Note: the PDK is modified. The flow below ran on ASAP7 with modified .lib files, in which the cells' delays, pin capacitances and power were randomly rescaled. The results are therefore not those of the original ASAP7. The other PDK files (.lef, .gds, wire RC) are unchanged.

<file path="src/rtl/membus_arb.sv">
`default_nettype none
// ============================================================================
// membus_arb : fixed-priority memory bus arbiter, read/write/read-modify-write
// Rev 1.0
// ============================================================================
module membus_arb #(
  parameter int NPORT = 4,
  parameter int TMO   = 64
) (
  input  logic                 clk,
  input  logic                 reset,
  input  logic [NPORT-1:0]     rq_cyc,
  input  logic [NPORT-1:0]     rd_rq,
  input  logic [NPORT-1:0]     wr_rq,
  input  logic [NPORT-1:0]     wr_rs,
  input  logic [15*NPORT-1:0]  ma,
  input  logic [36*NPORT-1:0]  mb_in,
  output logic [NPORT-1:0]     addr_ack,
  output logic [NPORT-1:0]     rd_rs,
  output logic [35:0]          mb_out,
  output logic                 core_rd,
  output logic                 core_wr,
  output logic [14:0]          core_addr,
  output logic [35:0]          core_wdata,
  input  logic [35:0]          core_rdata,
  input  logic                 core_done
);

  localparam int c_PW = (NPORT > 1) ? $clog2(NPORT) : 1;
  localparam int c_CW = $clog2(TMO + 1);

  localparam logic [2:0] c_IDLE   = 3'd0;
  localparam logic [2:0] c_ACK    = 3'd1;
  localparam logic [2:0] c_RD     = 3'd2;
  localparam logic [2:0] c_WAITWR = 3'd3;
  localparam logic [2:0] c_WR     = 3'd4;
  localparam logic [2:0] c_REL    = 3'd5;

  logic [2:0]       r_state;
  logic [c_PW-1:0]  r_port;
  logic             r_rd;
  logic             r_wr;
  logic [14:0]      r_addr;
  logic [35:0]      r_wdata;
  logic [35:0]      r_mb_out;
  logic [NPORT-1:0] r_rd_rs;
  logic [c_CW-1:0]  r_cnt;

  logic [NPORT-1:0] w_valid;
  logic             w_gnt_found;
  logic [c_PW-1:0]  w_gnt_port;
  logic [NPORT-1:0] w_sel;
  logic [35:0]      w_mb_sel;
  logic             w_rq_own;
  logic             w_wrs_own;
  logic             w_timeout;

  // A cycle request without a read or write qualifier is not a request.
  assign w_valid = rq_cyc & (rd_rq | wr_rq);

  // Scan downward so the lowest-numbered valid port is the last one written.
  always_comb begin
    w_gnt_found = 1'b0;
    w_gnt_port  = '0;
    for (int i = NPORT - 1; i >= 0; i--) begin
      if (w_valid[i]) begin
        w_gnt_found = 1'b1;
        w_gnt_port  = c_PW'(i);
      end
    end
  end

  always_comb begin
    w_sel = '0;
    for (int i = 0; i < NPORT; i++) begin
      w_sel[i] = (r_port == c_PW'(i));
    end
  end

  assign w_mb_sel  = mb_in[36*r_port +: 36];
  assign w_rq_own  = rq_cyc[r_port];
  assign w_wrs_own = wr_rs[r_port];
  assign w_timeout = (r_cnt == c_CW'(TMO - 1));

  always_ff @(posedge clk or posedge reset) begin
    if (reset) begin
      r_state  <= c_IDLE;
      r_port   <= '0;
      r_rd     <= 1'b0;
      r_wr     <= 1'b0;
      r_addr   <= '0;
      r_wdata  <= '0;
      r_mb_out <= '0;
      r_rd_rs  <= '0;
      r_cnt    <= '0;
    end else begin
      r_rd_rs <= '0;
      case (r_state)
        c_IDLE: begin
          if (w_gnt_found) begin
            r_port  <= w_gnt_port;
            r_addr  <= ma[15*w_gnt_port +: 15];
            r_rd    <= rd_rq[w_gnt_port];
            r_wr    <= wr_rq[w_gnt_port];
            r_state <= c_ACK;
          end
        end
        c_ACK: begin
          if (r_rd) begin
            r_state <= c_RD;
          end else begin
            r_wdata <= w_mb_sel;
            r_state <= c_WR;
          end
        end
        c_RD: begin
          // Read data is also staged as write data so an abandoned RMW restores it.
          if (core_done) begin
            r_mb_out <= core_rdata;
            r_wdata  <= core_rdata;
            r_rd_rs  <= w_sel;
            r_cnt    <= '0;
            r_state  <= r_wr ? c_WAITWR : c_REL;
          end
        end
        c_WAITWR: begin
          if (w_wrs_own) begin
            r_wdata <= w_mb_sel;
            r_state <= c_WR;
          end else if (w_timeout || !w_rq_own) begin
            r_state <= c_WR;
          end else begin
            r_cnt <= r_cnt + c_CW'(1);
          end
        end
        c_WR: begin
          if (core_done) begin
            r_state <= c_REL;
          end
        end
        c_REL: begin
          if (!w_rq_own) begin
            r_rd    <= 1'b0;
            r_wr    <= 1'b0;
            r_state <= c_IDLE;
          end
        end
        default: r_state <= c_IDLE;
      endcase
    end
  end

  assign addr_ack   = (r_state == c_ACK) ? w_sel : '0;
  assign rd_rs      = r_rd_rs;
  assign mb_out     = r_mb_out;
  assign core_rd    = (r_state == c_RD);
  assign core_wr    = (r_state == c_WR);
  assign core_addr  = r_addr;
  assign core_wdata = r_wdata;

endmodule
`default_nettype wire

</file>
<file path="config.mk">
export PLATFORM = asap7
export DESIGN_NAME = membus_arb
export DESIGN_NICKNAME = d
export VERILOG_FILES = /design/src/rtl/membus_arb.sv
export SDC_FILE = /design/constraint.sdc
export NUM_CORES = 1
export LEC_CHECK = 0
export BC_NLDM_LIB_FILES = /design/modified/asap7sc7p5t_AO_RVT_FF_nldm_211120.lib /design/modified/asap7sc7p5t_INVBUF_RVT_FF_nldm_220122.lib /design/modified/asap7sc7p5t_OA_RVT_FF_nldm_211120.lib /design/modified/asap7sc7p5t_SIMPLE_RVT_FF_nldm_211120.lib /design/modified/asap7sc7p5t_SEQ_RVT_FF_nldm_220123.lib
export BUFFER_PORTS_ARGS = -buffer_cell BUFx2_ASAP7_75t_R
export CAP_MARGIN = 20
export CORE_MARGIN = 1
export CORE_UTILIZATION = 30
export CORNER = BC
export CTS_CLUSTER_SIZE = 20
export DETAILED_ROUTE_END_ITERATION = 8
export PLACE_DENSITY = 0.66
export SETUP_SLACK_MARGIN = 40.0
export SKIP_LAST_GASP = 1
export SLEW_MARGIN = 20
export SYNTH_ARGS = -nofsm -noshare
export SYNTH_HDL_FRONTEND = slang
export SYNTH_SLANG_ARGS = --single-unit
</file>
<file path="constraint.sdc">
# times in ps, capacitances in fF
create_clock -name clk -period 400 [get_ports clk]
set_clock_uncertainty 10 [all_clocks]
set_input_delay 0 -clock clk [delete_from_list [all_inputs] [get_ports clk]]
set_output_delay 0 -clock clk [all_outputs]
set_load 2 [all_outputs]
</file>
<file path="asap7_excerpts/config.mk">
# Some lines of asap7/config.mk
# The design's config.mk overrides what is set with ?=.
export DONT_USE_CELLS          = *x1p*_ASAP7* *xp*_ASAP7*
export DONT_USE_CELLS          += SDF* ICG*
export PLACE_DENSITY ?= 0.60
export MIN_ROUTING_LAYER       ?= M2
export MIN_CLK_ROUTING_LAYER   ?= M4
export MAX_ROUTING_LAYER       ?= M7
</file>
<file path="asap7_excerpts/tech.lef">
# Some lines of asap7/lef/asap7_tech_1x_201209.lef
LAYER M2
  TYPE ROUTING ;
  DIRECTION HORIZONTAL ;
  WIDTH 0.018 ;
  PITCH 0.045 0.036 ;
END M2
LAYER M3
  TYPE ROUTING ;
  DIRECTION VERTICAL ;
  PITCH 0.036 ;
  WIDTH 0.018 ;
END M3
LAYER M4
  TYPE ROUTING ;
  DIRECTION HORIZONTAL ;
  PITCH 0.048 ;
  WIDTH 0.024 ;
END M4
LAYER M5
  TYPE ROUTING ;
  DIRECTION VERTICAL ;
  PITCH 0.048 ;
  WIDTH 0.024 ;
END M5
LAYER M6
  TYPE ROUTING ;
  DIRECTION HORIZONTAL ;
  PITCH 0.064 ;
  WIDTH 0.032 ;
END M6
LAYER M7
  TYPE ROUTING ;
  DIRECTION VERTICAL ;
  PITCH 0.064 ;
  WIDTH 0.032 ;
  TYPE ROUTING ;
  DIRECTION VERTICAL ;
END M7
# Some lines of asap7/lef/asap7sc7p5t_28_R_1x_220121a.lef
SITE asap7sc7p5t
  CLASS CORE ;
  SIZE 0.054 BY 0.270 ;
END asap7sc7p5t
</file>
<file path="asap7_excerpts/setRC.tcl">
# Some lines of asap7/setRC.tcl
# kohm/um and fF/um, for estimates until the routed wires are extracted.
set_layer_rc -layer M2 -resistance 4.62311E-02 -capacitance 1.84542E-01
set_layer_rc -layer M3 -resistance 3.63251E-02 -capacitance 1.53955E-01
set_layer_rc -layer M4 -resistance 2.03083E-02 -capacitance 1.89434E-01
set_layer_rc -layer M5 -resistance 1.93005E-02 -capacitance 1.71593E-01
set_layer_rc -layer M6 -resistance 1.18619E-02 -capacitance 1.76146E-01
set_layer_rc -layer M7 -resistance 1.25311E-02 -capacitance 1.47030E-01
set_wire_rc -signal -resistance 3.23151E-02 -capacitance 1.73323E-01
set_wire_rc -clock -resistance 5.13971E-02 -capacitance 1.44549E-01
</file>
<file path="asap7_excerpts/modified/cells.lib">
/* modified .lib: these are not the original PDK's values */
/* Excerpt of the modified library that the flow read. Cells: for some kinds of gate, the type with
   the most total area after synthesis of run 1. It also covers part of the worst setup path after
   synthesis of run 1. Delay tables are given for some arcs of that path, cut to the rows and
   columns near its slews and loads. Of an arc's conditions, only those that set its delay on the
   path are kept. Further tables are examples, with their first few index points only. Units and
   nominal conditions, the same in each file, are given once. Other cells, attributes and tables are
   omitted. */
/* /design/modified/asap7sc7p5t_AO_RVT_FF_nldm_211120.lib (modified) */
library (asap7sc7p5t_AO_RVT_FF_nldm_211120) {
  delay_model : table_lookup;
  capacitive_load_unit (1,ff);
  leakage_power_unit : "1pW";
  time_unit : "1ps";
  voltage_unit : "1V";
  input_threshold_pct_fall : 50;
  input_threshold_pct_rise : 50;
  nom_voltage : 0.77;
  output_threshold_pct_fall : 50;
  output_threshold_pct_rise : 50;
  slew_lower_threshold_pct_fall : 10;
  slew_lower_threshold_pct_rise : 10;
  slew_upper_threshold_pct_fall : 90;
  slew_upper_threshold_pct_rise : 90;
  lu_table_template (delay_template_7x7_x1) {
    variable_1 : input_net_transition;
    variable_2 : total_output_net_capacitance;
  }
  cell (AO21x1_ASAP7_75t_R) {
    area : 0.08748;
    leakage_power () {
      value : 69.7128;
    }
    pin (Y) {
      direction : output;
      function : "(A1 * A2) + (B)";
    }
    pin (A1) {
      direction : input;
      capacitance : 0.582808;
      rise_capacitance : 0.582808;
      fall_capacitance : 0.574901;
    }
    pin (A2) {
      direction : input;
      capacitance : 0.596123;
      rise_capacitance : 0.596123;
      fall_capacitance : 0.595961;
    }
    pin (B) {
      direction : input;
      capacitance : 0.596395;
      rise_capacitance : 0.589209;
      fall_capacitance : 0.596395;
    }
  }
  cell (AO22x2_ASAP7_75t_R) {
    area : 0.1458;
    pin (Y) {
      direction : output;
      function : "(A1 * A2) + (B1 * B2)";
      timing () {
        related_pin : "B2";
        timing_sense : positive_unate;
        timing_type : combinational;
        when : "(!A1 * A2 * B1)";
        cell_rise (delay_template_7x7_x1) {
          index_1 ("5, 10, 20");
          index_2 ("1.44, 2.88");
          values ( \
            "11.753, 13.7137", \
            "12.8142, 14.821", \
            "14.839, 16.7857" \
          );
        }
      }
    }
    pin (A1) {
      direction : input;
      capacitance : 0.538342;
      rise_capacitance : 0.538342;
      fall_capacitance : 0.538006;
    }
    pin (A2) {
      direction : input;
      capacitance : 0.585096;
      rise_capacitance : 0.578106;
      fall_capacitance : 0.585096;
    }
    pin (B1) {
      direction : input;
      capacitance : 0.572818;
      rise_capacitance : 0.572818;
      fall_capacitance : 0.565727;
    }
    pin (B2) {
      direction : input;
      capacitance : 0.60984;
      rise_capacitance : 0.60984;
      fall_capacitance : 0.609806;
    }
  }
}
/* /design/modified/asap7sc7p5t_INVBUF_RVT_FF_nldm_220122.lib (modified) */
library (asap7sc7p5t_INVBUF_RVT_FF_nldm_211120) {
  lu_table_template (delay_template_7x7_x1) {
    variable_1 : input_net_transition;
    variable_2 : total_output_net_capacitance;
  }
  cell (BUFx2_ASAP7_75t_R) {
    area : 0.0729;
    leakage_power () {
      value : 44.3591;
    }
    pin (Y) {
      direction : output;
      function : "A";
    }
    pin (A) {
      direction : input;
      capacitance : 0.646287;
      rise_capacitance : 0.646287;
      fall_capacitance : 0.645911;
    }
  }
  cell (BUFx6f_ASAP7_75t_R) {
    area : 0.1458;
    pin (Y) {
      direction : output;
      function : "A";
      timing () {
        related_pin : "A";
        timing_sense : positive_unate;
        timing_type : combinational;
        cell_rise (delay_template_7x7_x1) {
          index_1 ("5, 10");
          index_2 ("5.76, 11.52");
          values ( \
            "7.46941, 9.17316", \
            "8.37827, 10.0672" \
          );
        }
      }
    }
    pin (A) {
      direction : input;
      capacitance : 1.49314;
      rise_capacitance : 1.49314;
      fall_capacitance : 1.48917;
    }
  }
  cell (INVx1_ASAP7_75t_R) {
    area : 0.04374;
    leakage_power () {
      value : 28.0499;
    }
    pin (Y) {
      direction : output;
      function : "!A";
    }
    pin (A) {
      direction : input;
      capacitance : 0.642693;
      rise_capacitance : 0.642657;
      fall_capacitance : 0.642693;
    }
  }
  cell (INVx3_ASAP7_75t_R) {
    area : 0.0729;
    pin (Y) {
      direction : output;
      function : "!A";
      timing () {
        related_pin : "A";
        timing_sense : negative_unate;
        timing_type : combinational;
        cell_rise (delay_template_7x7_x1) {
          index_1 ("10, 20, 40");
          index_2 ("1.44, 2.88, 5.76");
          values ( \
            "3.25906, 4.27391, 5.87248", \
            "4.26143, 5.58772, 7.68469", \
            "5.64757, 7.46999, 10.2918" \
          );
        }
      }
    }
    pin (A) {
      direction : input;
      capacitance : 1.84188;
      rise_capacitance : 1.84115;
      fall_capacitance : 1.84188;
    }
  }
}
/* /design/modified/asap7sc7p5t_OA_RVT_FF_nldm_211120.lib (modified) */
library (asap7sc7p5t_OA_RVT_FF_nldm_211120) {
  lu_table_template (delay_template_7x7_x1) {
    variable_1 : input_net_transition;
    variable_2 : total_output_net_capacitance;
  }
  power_lut_template (power_template_7x7_x1) {
    variable_1 : input_transition_time;
    variable_2 : total_output_net_capacitance;
  }
  cell (OA211x2_ASAP7_75t_R) {
    area : 0.11664;
    leakage_power () {
      value : 119.758;
    }
    pin (Y) {
      direction : output;
      function : "(A1 * B * C) + (A2 * B * C)";
      timing () {
        related_pin : "A1";
        timing_sense : positive_unate;
        timing_type : combinational;
        cell_rise (delay_template_7x7_x1) {
          index_1 ("5, 10");
          index_2 ("1.44, 2.88, 5.76");
          values ( \
            "15.4872, 17.7948, 21.6061", \
            "16.623, 18.854, 22.6836" \
          );
        }
      }
      internal_power () {
        related_pin : "C";
        when : "(!A1 * A2 * B)";
        rise_power (power_template_7x7_x1) {
          index_1 ("5, 10, 20");
          index_2 ("1.44, 2.88");
          values ( \
            "0.22494, 0.23082", \
            "0.222854, 0.228535", \
            "0.220265, 0.225065" \
          );
        }
      }
    }
    pin (A1) {
      direction : input;
      capacitance : 0.671046;
      rise_capacitance : 0.665432;
      fall_capacitance : 0.671046;
    }
    pin (A2) {
      direction : input;
      capacitance : 0.70732;
      rise_capacitance : 0.706883;
      fall_capacitance : 0.70732;
    }
    pin (B) {
      direction : input;
      capacitance : 0.541901;
      rise_capacitance : 0.541901;
      fall_capacitance : 0.533561;
    }
    pin (C) {
      direction : input;
      capacitance : 0.554604;
      rise_capacitance : 0.554604;
      fall_capacitance : 0.544536;
    }
  }
}
/* /design/modified/asap7sc7p5t_SIMPLE_RVT_FF_nldm_211120.lib (modified) */
library (asap7sc7p5t_SIMPLE_RVT_FF_nldm_250407) {
  lu_table_template (delay_template_7x7) {
    variable_1 : input_net_transition;
    variable_2 : total_output_net_capacitance;
  }
  power_lut_template (power_template_7x7) {
    variable_1 : input_transition_time;
    variable_2 : total_output_net_capacitance;
  }
  cell (AND2x4_ASAP7_75t_R) {
    area : 0.1458;
    pin (Y) {
      direction : output;
      function : "(A * B)";
      timing () {
        related_pin : "B";
        timing_sense : positive_unate;
        timing_type : combinational;
        cell_rise (delay_template_7x7) {
          index_1 ("5, 10, 20");
          index_2 ("2.88, 5.76");
          values ( \
            "12.2228, 14.3943", \
            "13.4905, 15.6586", \
            "15.7335, 17.9144" \
          );
        }
      }
    }
    pin (A) {
      direction : input;
      capacitance : 1.03803;
      rise_capacitance : 1.03803;
      fall_capacitance : 1.01723;
    }
    pin (B) {
      direction : input;
      capacitance : 1.00032;
      rise_capacitance : 0.99854;
      fall_capacitance : 1.00032;
    }
  }
  cell (AND3x1_ASAP7_75t_R) {
    area : 0.08748;
    cell_leakage_power : 58.6789;
    leakage_power () {
      value : 58.6789;
    }
    pin (Y) {
      direction : output;
      function : "(A * B * C)";
    }
    pin (A) {
      direction : input;
      capacitance : 0.601056;
      rise_capacitance : 0.600228;
      fall_capacitance : 0.601056;
    }
    pin (B) {
      direction : input;
      capacitance : 0.563451;
      rise_capacitance : 0.563451;
      fall_capacitance : 0.553174;
    }
    pin (C) {
      direction : input;
      capacitance : 0.593784;
      rise_capacitance : 0.593784;
      fall_capacitance : 0.5828;
    }
  }
  cell (AND4x1_ASAP7_75t_R) {
    area : 0.10206;
    pin (Y) {
      direction : output;
      function : "(A * B * C * D)";
      timing () {
        related_pin : "D";
        timing_sense : positive_unate;
        timing_type : combinational;
        cell_rise (delay_template_7x7) {
          index_1 ("5, 10");
          index_2 ("1.44, 2.88");
          values ( \
            "21.2522, 25.4648", \
            "21.7691, 25.9765" \
          );
        }
      }
    }
    pin (A) {
      direction : input;
      capacitance : 0.604983;
      rise_capacitance : 0.603877;
      fall_capacitance : 0.604983;
    }
    pin (B) {
      direction : input;
      capacitance : 0.56475;
      rise_capacitance : 0.56475;
      fall_capacitance : 0.555051;
    }
    pin (C) {
      direction : input;
      capacitance : 0.563142;
      rise_capacitance : 0.563142;
      fall_capacitance : 0.552581;
    }
    pin (D) {
      direction : input;
      capacitance : 0.579652;
      rise_capacitance : 0.579652;
      fall_capacitance : 0.56842;
    }
  }
  cell (NAND2x1_ASAP7_75t_R) {
    area : 0.08748;
    cell_leakage_power : 40.8928;
    leakage_power () {
      value : 40.8928;
    }
    pin (Y) {
      direction : output;
      function : "(!A) + (!B)";
      timing () {
        related_pin : "A";
        timing_sense : negative_unate;
        timing_type : combinational;
        cell_rise (delay_template_7x7) {
          index_1 ("5, 10, 20");
          index_2 ("0.72, 1.44");
          values ( \
            "6.04885, 7.61062", \
            "7.3273, 8.8984", \
            "9.58955, 11.4589" \
          );
        }
      }
      internal_power () {
        related_pin : "B";
        rise_power (power_template_7x7) {
          index_1 ("5, 10");
          index_2 ("0.72, 1.44");
          values ( \
            "0.32633, 0.356784", \
            "0.297632, 0.324054" \
          );
        }
      }
    }
    pin (A) {
      direction : input;
      capacitance : 0.949502;
      rise_capacitance : 0.949502;
      fall_capacitance : 0.919873;
    }
    pin (B) {
      direction : input;
      capacitance : 0.950884;
      rise_capacitance : 0.949467;
      fall_capacitance : 0.950884;
    }
  }
  cell (NOR2x1_ASAP7_75t_R) {
    area : 0.08748;
    cell_leakage_power : 27.065;
    leakage_power () {
      value : 27.065;
    }
    pin (Y) {
      direction : output;
      function : "(!A * !B)";
      timing () {
        related_pin : "A";
        timing_sense : negative_unate;
        timing_type : combinational;
        cell_rise (delay_template_7x7) {
          index_1 ("5, 10, 20");
          index_2 ("0.72, 1.44");
          values ( \
            "5.62883, 7.19599", \
            "6.63989, 8.25707", \
            "7.94246, 9.87059" \
          );
        }
      }
    }
    pin (A) {
      direction : input;
      capacitance : 1.03497;
      rise_capacitance : 1.00011;
      fall_capacitance : 1.03497;
    }
    pin (B) {
      direction : input;
      capacitance : 1.04898;
      rise_capacitance : 1.04898;
      fall_capacitance : 1.04712;
    }
  }
  cell (OR3x1_ASAP7_75t_R) {
    area : 0.08748;
    cell_leakage_power : 60.4296;
    leakage_power () {
      value : 60.4296;
    }
    pin (Y) {
      direction : output;
      function : "(A) + (B) + (C)";
      timing () {
        related_pin : "A";
        timing_sense : positive_unate;
        timing_type : combinational;
        cell_rise (delay_template_7x7) {
          index_1 ("5, 10, 20");
          index_2 ("0.72, 1.44");
          values ( \
            "6.19103, 7.48098", \
            "7.06316, 8.35475", \
            "8.25443, 9.56462" \
          );
        }
      }
    }
    pin (A) {
      direction : input;
      capacitance : 0.607936;
      rise_capacitance : 0.607936;
      fall_capacitance : 0.606794;
    }
    pin (B) {
      direction : input;
      capacitance : 0.570264;
      rise_capacitance : 0.559358;
      fall_capacitance : 0.570264;
    }
    pin (C) {
      direction : input;
      capacitance : 0.601029;
      rise_capacitance : 0.588842;
      fall_capacitance : 0.601029;
    }
  }
  cell (TIEHIx1_ASAP7_75t_R) {
    area : 0.04374;
    cell_leakage_power : 0.605392;
    leakage_power () {
      value : 0.605392;
    }
    pin (H) {
      direction : output;
      function : "1";
    }
  }
  cell (XNOR2x1_ASAP7_75t_R) {
    area : 0.17496;
    cell_leakage_power : 79.6316;
    leakage_power () {
      value : 79.6316;
    }
    pin (Y) {
      direction : output;
      function : "(A * B) + (!A * !B)";
      timing () {
        related_pin : "B";
        timing_sense : positive_unate;
        timing_type : combinational;
        when : "A";
        cell_rise (delay_template_7x7) {
          index_1 ("10, 20, 40");
          index_2 ("0.72, 1.44");
          values ( \
            "13.5703, 14.8533", \
            "15.1029, 16.3995", \
            "17.3725, 18.6939" \
          );
        }
      }
    }
    pin (A) {
      direction : input;
      capacitance : 1.91659;
      rise_capacitance : 1.8657;
      fall_capacitance : 1.91659;
    }
    pin (B) {
      direction : input;
      capacitance : 1.93713;
      rise_capacitance : 1.92084;
      fall_capacitance : 1.93713;
    }
  }
}
/* /design/modified/asap7sc7p5t_SEQ_RVT_FF_nldm_220123.lib (modified) */
library (asap7sc7p5t_SEQ_RVT_FF_nldm_220123) {
  lu_table_template (delay_template_7x7) {
    variable_1 : input_net_transition;
    variable_2 : total_output_net_capacitance;
  }
  power_lut_template (passive_power_template_7x1) {
    variable_1 : input_transition_time;
  }
  cell (DFFASRHQNx1_ASAP7_75t_R) {
    area : 0.37908;
    leakage_power () {
      value : 102.962;
    }
    pin (QN) {
      direction : output;
      function : "IQN";
      timing () {
        related_pin : "CLK";
        timing_sense : non_unate;
        timing_type : rising_edge;
        cell_fall (delay_template_7x7) {
          index_1 ("5, 10");
          index_2 ("2.88, 5.76");
          values ( \
            "36.4701, 43.9841", \
            "37.6697, 45.1814" \
          );
        }
      }
    }
    pin (CLK) {
      direction : input;
      capacitance : 0.508184;
      rise_capacitance : 0.508184;
      fall_capacitance : 0.507988;
      internal_power () {
        when : "(!D * !RESETN * !SETN * !QN)";
        rise_power (passive_power_template_7x1) {
          index_1 ("5, 10, 20");
          values ( \
            "0.36795, 0.362626, 0.357469" \
          );
        }
      }
    }
    pin (D) {
      direction : input;
      capacitance : 0.629663;
      rise_capacitance : 0.629663;
      fall_capacitance : 0.626716;
    }
    pin (RESETN) {
      direction : input;
      capacitance : 0.810938;
      rise_capacitance : 0.810938;
      fall_capacitance : 0.808306;
    }
    pin (SETN) {
      direction : input;
      capacitance : 1.1761;
      rise_capacitance : 1.17373;
      fall_capacitance : 1.1761;
    }
    ff (IQN,IQNN) {
      clear : "!SETN";
      clocked_on : "CLK";
      next_state : "!D";
      preset : "!RESETN";
    }
  }
}
</file>
Results with the modified .lib:
Cells and area after synthesis of run 1, for the excerpt's cell types
instances and area
  cell type         number  total area (um^2)
  DFFASRHQNx1       105     39.803
  NAND2x1           130     11.372
  OA211x2           76      8.865
  INVx1             176     7.698
  AO21x1            65      5.686
  AND3x1            55      4.811
  BUFx2             62      4.520
  OR3x1             44      3.849
  NOR2x1            5       0.437
  XNOR2x1           1       0.175
  AND2x4            1       0.146
  AO22x2            1       0.146
  BUFx6f            1       0.146
  AND4x1            1       0.102
  INVx3             1       0.073
  TIEHIx1           1       0.044
  other types (19)  169     19.129
  total             894     107.003

Slew, load and delay along the worst setup path after synthesis of run 1
No wires, ideal clock.

launch
  path type = reg2reg
  launch clock arrival = 0.0 ps

arc by arc
  cell type    pins     transitions  slew at the input (ps)  fanout  load capacitance (fF)  arc delay (ps)
  DFFASRHQNx1  CLK->QN  rise->fall   0.0                     7       5.57                   42.3
  INVx3        A->Y     fall->rise   30.8                    2       2.07                   5.7
  BUFx6f       A->Y     rise->rise   6.8                     10      6.30                   8.0
  AND4x1       D->Y     rise->rise   5.6                     2       1.77                   22.3
  AO22x2       B2->Y    rise->rise   14.5                    4       2.61                   15.3
  AND5x1       C->Y     rise->rise   9.3                     1       1.92                   28.0
  XNOR2x1      B->Y     rise->rise   16.7                    1       1.00                   15.1
  AND2x4       B->Y     rise->rise   13.2                    1       0.63                   12.5

at the end point
  arrival = 149.1 ps
  data required time = 378.7 ps
  slack = 229.6 ps

Results with the modified .lib:
==> impl_summary.txt, run 1 <==
----------------------------------------------------
[Run status]
  Status ... complete, no violations

[Global route]
  Global Route Usage Sum ... 9.31%
  Wire length of the first global-routing pass ... 5250 microns
  GRT overflow ... 0
  Vias in the first global route ... 10800
  Pin count of the biggest net entering global routing ... 98

[Timing]
  Period Utilization, post-route ... 72.8%
  Setup WS post-layout ... 109 ps
  Time the final worst path needs with I/O delays and setup ... 291 ps
  FMAX ... 3440 MHz
  # setup viols final ... 0
  Max Slew Vio Count ... 0
  Worst Tran Pin Value ... 257 ps
  Final-report hold violation count ... 0
  Slew HR ... 19.8%
  RSZ-0062 raised after global routing ... no
  TNS Setup ... 0 ps

[Routing]
  Starting DRC count in detailed routing ... 177
  Via count of the routed design ... 11200
  WL final ... 3480 microns
  Number of vias per cell after detailed routing ... 6.31
  Number of detailed-routing iterations run before antenna repair ... 4
  Average wire length per cell after detail routing ... 1.95 microns
  Drt drc ... 0
  Antenna-violating nets left ... 0

[Placed design]
  Number of port buffers ... 355
  Worst slack after detailed placement ... 124 ps
  HPWL Detailed ... 2430 microns
  Routability congestion estimate from global placement ... 0.586
  Placed instance area ... 138 sq um

[CTS]
  Count of buffers added by post-CTS timing repair for setup ... 0
  CTS max path bufs ... 2
  Cts-stage hold buffer count ... 292
  H-tree levels ... 3
  Later-pin clock latency in the skew report ... 31 ps
  Number of resized instances in the post-cts repair step ... 0
  Clock slew seen by the registers of the worst setup and hold paths ... 16 ps
  Cts bufs inserted ... 9
  Clock Tree Root ... BUFx4
  CTS tree ... built
  Number of clock sinks seen by CTS ... 105

[Worst setup path]
  Arrival @ worst endpoint ... 306 ps
  Reg-to-reg critical path endpoint ... core_wdata[4]
  Data required time of the worst path ... 415 ps
  Reg-to-reg startpoint ... r_port[1]
  Flop2flop setup slack ... 109 ps
  Maximum net fanout on the critical path ... 45
  Critical path startpoint category ... flip-flop
  Critical path start-end classification ... reg -> reg
  Worst Reg-to-Reg Cells ... 8
  Element type at the critical path end ... flip-flop

[Cells and area]
  Commonest non-fill, non-tap cells in the layout ... BUFx2, INVx1, NAND2x1, DFFASRHQNx1, TIEHIx1
  Count of fill cells added during filler insertion ... 1815
  FF/Latch Area ... 39.8 sq um
  Post-route design area ... 164 sq um
  Antenna diode instance count ... 0
  Area occupied by multi-input gates ... 54.5 sq um
  Share of cells above drive strength 1 ... 54.8%
  Commonest non-fill, non-tap cell in the layout ... BUFx2
  Layout net count ... 1897
  Area growth syn-to-layout ... 53.3%

[Worst hold path]
  Worst Hold Depth ... 6
  Hold/Removal Path Class ... in -> reg
  Start point of the worst min-delay path ... rq_cyc[0]
  Endpoint of the worst hold-timing path ... r_rd

[Synth]
  Distinct cell type count of the synthesized netlist ... 35
  Synthesized instance count ... 894
  Number of storage elements in the synthesis netlist ... 105
  Average cell area after synthesis ... 0.120 sq um
  Synth Warn # ... 1
  Post-synth design cell area ... 107 sq um
  Part of the Yosys area used for sequential elements ... 37.2%

[Floorplanning]
  Die Y ... 20.9 microns
  Number of primary I/O pins ... 356
  Starting density of the core ... 30.5%
  Die area ... 436 sq um
  Horizontal die dimension ... 20.9 microns
  Standard-cell row count ... 69
  Area inside the core boundary ... 351 sq um

[Pwr]
  Total power per unit cell area ... 18500 mW/mm^2
  Leakage Power ... 0.0600 uW
  Largest voltage drop on the vdd net ... 4.15 mV

[Flow run]
  Max_cap viols ... 0

----------------------------------------------------
-- worst max path at each step --
stage,start,to,slack [ps],cells past startpoint
floorplan,r_state[0],r_cnt[4],230,7
global placement,r_port[1],core_wdata[2],126,7
CTS,r_port[1],core_wdata[2],116,8
finish,r_port[1],core_wdata[4],109,8
detailed placement,r_port[1],core_wdata[6],124,7
global route,r_port[1],core_wdata[9],98,8
-- where the power goes --
group / internal [uW] / switching [uW]
sequential: 726 / 121
combinational: 1060 / 917
clock: 64.0 / 150
-- worst max-delay path, cell delays in order (launching register included) --
cell and delay [ps]:
DFFASRHQNx1 31, BUFx3 21, INVx2 31, AND4x1 23, AOI22x1 10, AND3x1 82, AND3x1 32, BUFx2 8
AOI21x1 4
-- cells by family (layout without fill, tap and decap cells) --
group | count (synthesis) | count (layout) | synth area share (%)
xor+xnor | 2 | 2 | 0.313
flops | 105 | 105 | 37.2
buf+inv | 243 | 888 | 11.8
simple gates | 272 | 272 | 22.7
compound gates | 271 | 271 | 28.0
other cells | 1 | 105 | 0.0409
-- layout make-up --
cell class,count,area share [%]
Multi-Input combinational cell,545,33.2
Timing Repair Buffer,693,31.2
Sequential cell,105,24.3
Inverter,179,4.82
Tie cell,105,2.80
Tap cell,138,2.45
Clock inverter,7,0.658
Clock buffer,9,0.560
-- synth_stat cells, drive strengths merged --
cell / instances / share of area (%)
DFFASRHQN: 105 / 37
OR5: 2 / 0.22
OR2: 5 / 0.41
NAND2: 130 / 11
OA21: 62 / 5.9
AND4: 2 / 0.20
AO222: 15 / 2.5
AND5: 1 / 0.11
OAI21: 7 / 0.76
NOR2: 6 / 0.55
AO21: 65 / 5.3
AOI22: 1 / 0.14
INV: 179 / 7.4
AOI21: 37 / 4.0
OA211: 76 / 8.3
BUF: 64 / 4.4
AOI211: 3 / 0.49
XNOR2: 2 / 0.31
AO22: 2 / 0.26
TIEHI: 1 / 0.041
NAND3: 1 / 0.15
AND2: 23 / 1.9
OR3: 47 / 4.0
AND3: 55 / 4.5
AO32: 3 / 0.33
-- registers in the layout, indices dropped and copies added (netlist names) --
register / cells
r_port: 2
rd_rs: 4
core_addr: 15
r_state: 3
core_wdata: 36
r_cnt: 7
r_rd: 1
r_wr: 1
mb_out: 36
-- layer usage --
metal | up-vias | track usage (%) | routed length [microns]
M1 | 4343 | - | -
M2 | 5867 | 19.2 | 1180
M3 | 858 | 18.9 | 1650
M4 | 171 | 4.47 | 493
M5 | 0 | 2.95 | 161
M6 | 0 | 0 | 0
M7 | - | 0 | 0
-- per-stage QoR --
stage	utilization, %	power [uW]	hold WS [ps]	instances
after floorplan	-	2190	-5.97	998
after global placement	39.2	2530	1.71	1435
after detailed placement	39.3	2540	1.79	1436
after CTS	45.9	3000	-14.2	1744
after global routing	46.7	3140	-0.0566	1781
final	46.7	3040	0.702	1781
Power figures use the tool's default switching activity.
==> inputs of run 2 (changes only) <==
clock period = 301 ps   (was 400 ps; I/O delays follow)
Results with the modified .lib:
==> run 2 against run 1 <==
Sequential share of layout area hardly changed. Count of clock-buffer cells in the layout is 5 higher. Flip-flop and latch count unchanged. Wire length is 1.5% higher. Critical path type unchanged. Highest routed layer unchanged.
==> impl_summary.txt, run 2 (synthesized netlist as in run 1, its figures left out) <==
----------------------------------------------------
[Run status]
  Status ... complete, no violations

[Timing]
  Period Utilization, post-route ... 85.2%
  Max Slew Vio Count ... 0
  TNS Setup ... 0 ps
  FMAX ... 3900 MHz
  Time the final worst path needs with I/O delays and setup ... 257 ps
  # setup viols final ... 0
  Worst Tran Pin Value ... 234 ps
  Final-report hold violation count ... 0
  Slew HR ... 26.9%
  RSZ-0062 raised after global routing ... no
  Final worst hold slack ... 1.76 ps

[Floorplanning]
  Horizontal die dimension ... 20.9 microns
  Standard-cell row count ... 69
  Die area ... 436 sq um
  Starting density of the core ... 30.5%
  Number of primary I/O pins ... 356
  Die Y ... 20.9 microns
  Area inside the core boundary ... 351 sq um

[Pwr]
  Leakage Power ... 0.0601 uW
  Net switching power ... 1560 uW
  Largest voltage drop on the vdd net ... 6.55 mV
  Switching Share ... 38.3%
  Overall power after layout ... 4090 uW
  Seq pwr share ... 27.8%
  Share of total power in the clock network ... 8.4%
  Design internal power ... 2520 uW
  Power share of the combinational group ... 63.8%
  Total power per unit cell area ... 25000 mW/mm^2

[Worst setup path]
  Highest cell delay on the worst timing path ... 56 ps
  Maximum net fanout on the critical path ... 102
  Data required time of the worst path ... 309 ps
  CP max stage cell ... DFFASRHQNx1
  Critical path startpoint ... r_port[0]
  Element type at the critical path end ... flip-flop
  Critical path startpoint category ... flip-flop
  Critical path start-end classification ... reg -> reg
  Cell chain of the critical path ... BUFx6f -> BUFx16f -> OA211x2 -> OR3x1 -> AND3x1 -> BUFx2 -> AOI21x1
  Reg-to-reg startpoint ... r_port[0]
  Arrival @ worst endpoint ... 264 ps

[Routing]
  Average wire length per cell after detail routing ... 1.99 microns
  Number of detailed-routing iterations run before antenna repair ... 4
  WL final ... 3530 microns
  Starting DRC count in detailed routing ... 201
  Drt drc ... 0
  Antenna-violating nets left ... 0
  Via count of the routed design ... 11200
  Number of vias per cell after detailed routing ... 6.33

[Placed design]
  HPWL Detailed ... 2510 microns
  Instance count after placement with tap cells included ... 1440
  Routability congestion estimate from global placement ... 0.573
  Number of port buffers ... 355

[Cells and area]
  Commonest non-fill, non-tap cells in the layout ... BUFx2, INVx1, NAND2x1, DFFASRHQNx1, TIEHIx1
  Share of cells above drive strength 1 ... 54.7%
  Area growth syn-to-layout ... 53.0%
  Final std cells w/o fill ... 1775
  Commonest non-fill, non-tap cell in the layout ... BUFx2
  Antenna diode instance count ... 0
  Layout net count ... 1891

[Global route]
  GRT overflow ... 0
  Pin count of the biggest net entering global routing ... 108
  Wire length of the first global-routing pass ... 5380 microns
  Vias in the first global route ... 10800
  Global Route Usage Sum ... 9.56%

[Worst hold path]
  Hold/Removal Path Class ... in -> reg
  Start point of the worst min-delay path ... rq_cyc[3]

[CTS]
  Number of resized instances in the post-cts repair step ... 0
  CTS tree ... built
  H-tree levels ... 3
  Cts bufs inserted ... 9
  Count of buffers added by post-CTS timing repair for setup ... 0
  Cts-stage hold buffer count ... 293
  Clock Tree Root ... BUFx4
  Later-pin clock latency in the skew report ... 30 ps
  Clock slew seen by the registers of the worst setup and hold paths ... 15 ps
  CTS max path bufs ... 2
  Number of clock sinks seen by CTS ... 105

[Flow run]
  Max_cap viols ... 0

----------------------------------------------------
-- run 2: per-stage QoR --
step / utilization (%) / area (sq um) / setup WS (ps)
after global placement: 39.3 / 138 / 96.2
after floorplan: - / 112 / 131
after CTS: 46.0 / 162 / 87.1
final: 46.6 / 164 / 44.4
after global routing: 46.6 / 164 / 62.9
after detailed placement: 39.3 / 138 / 94.3
-- run 2: layout make-up --
class | count | area, sq um
clock buffers | 14 | 1.91
clock inverters | 2 | 0.190
fillers | 1873 | 187
inverters | 179 | 7.90
multi-input cells | 545 | 54.5
flip-flops and latches | 105 | 39.8
well taps | 138 | 4.02
tie cells | 105 | 4.59
repair buffers | 687 | 50.8
-- run 2: worst max-delay path: cells and delay by family (launching register included) --
| kind | cells | cell delay, ps |
|---|---|---|
| AO/OA/AOI/OAI | 2 | 46 |
| buffers and inverters | 3 | 33 |
| flip-flops | 1 | 56 |
| AND/OR/NAND/NOR | 2 | 24 |
-- run 2: path summary, 6_finish.rpt --
check / end / slack [ps] / cells past startpoint
min in group asynchronous: core_wdata[14] / 5 / 6
hold reg to reg: core_wdata[32] / 19 / 1
hold / removal: r_port[1] / 2 / 6
setup reg to reg: core_wdata[14] / 44 / 7
setup / recovery: core_wdata[14] / 44 / 7
max in group asynchronous: r_cnt[5] / 224 / 7
-- run 2: routing by layer --
layer / vias to the layer above / wire length [microns] / global-route usage (%)
M3: 804 / 1680 / 19.6
M5: 0 / 171 / 2.92
M2: 5917 / 1230 / 20.0
M6: 0 / 0 / 0
M4: 189 / 441 / 4.11
M1: 4331 / - / -
M7: - / 0 / 0
-- run 2: power groups by stage --
stage / combinational (uW) / sequential [uW] / clock, uW
2_1_floorplan: 1790 / 1120 / 0
3_3_place_gp: 2230 / 1150 / 0
3_5_place_dp: 2240 / 1150 / 0
4_1_cts: 2570 / 1140 / 352
5_1_grt: 2720 / 1150 / 366
6_report: 2610 / 1140 / 344
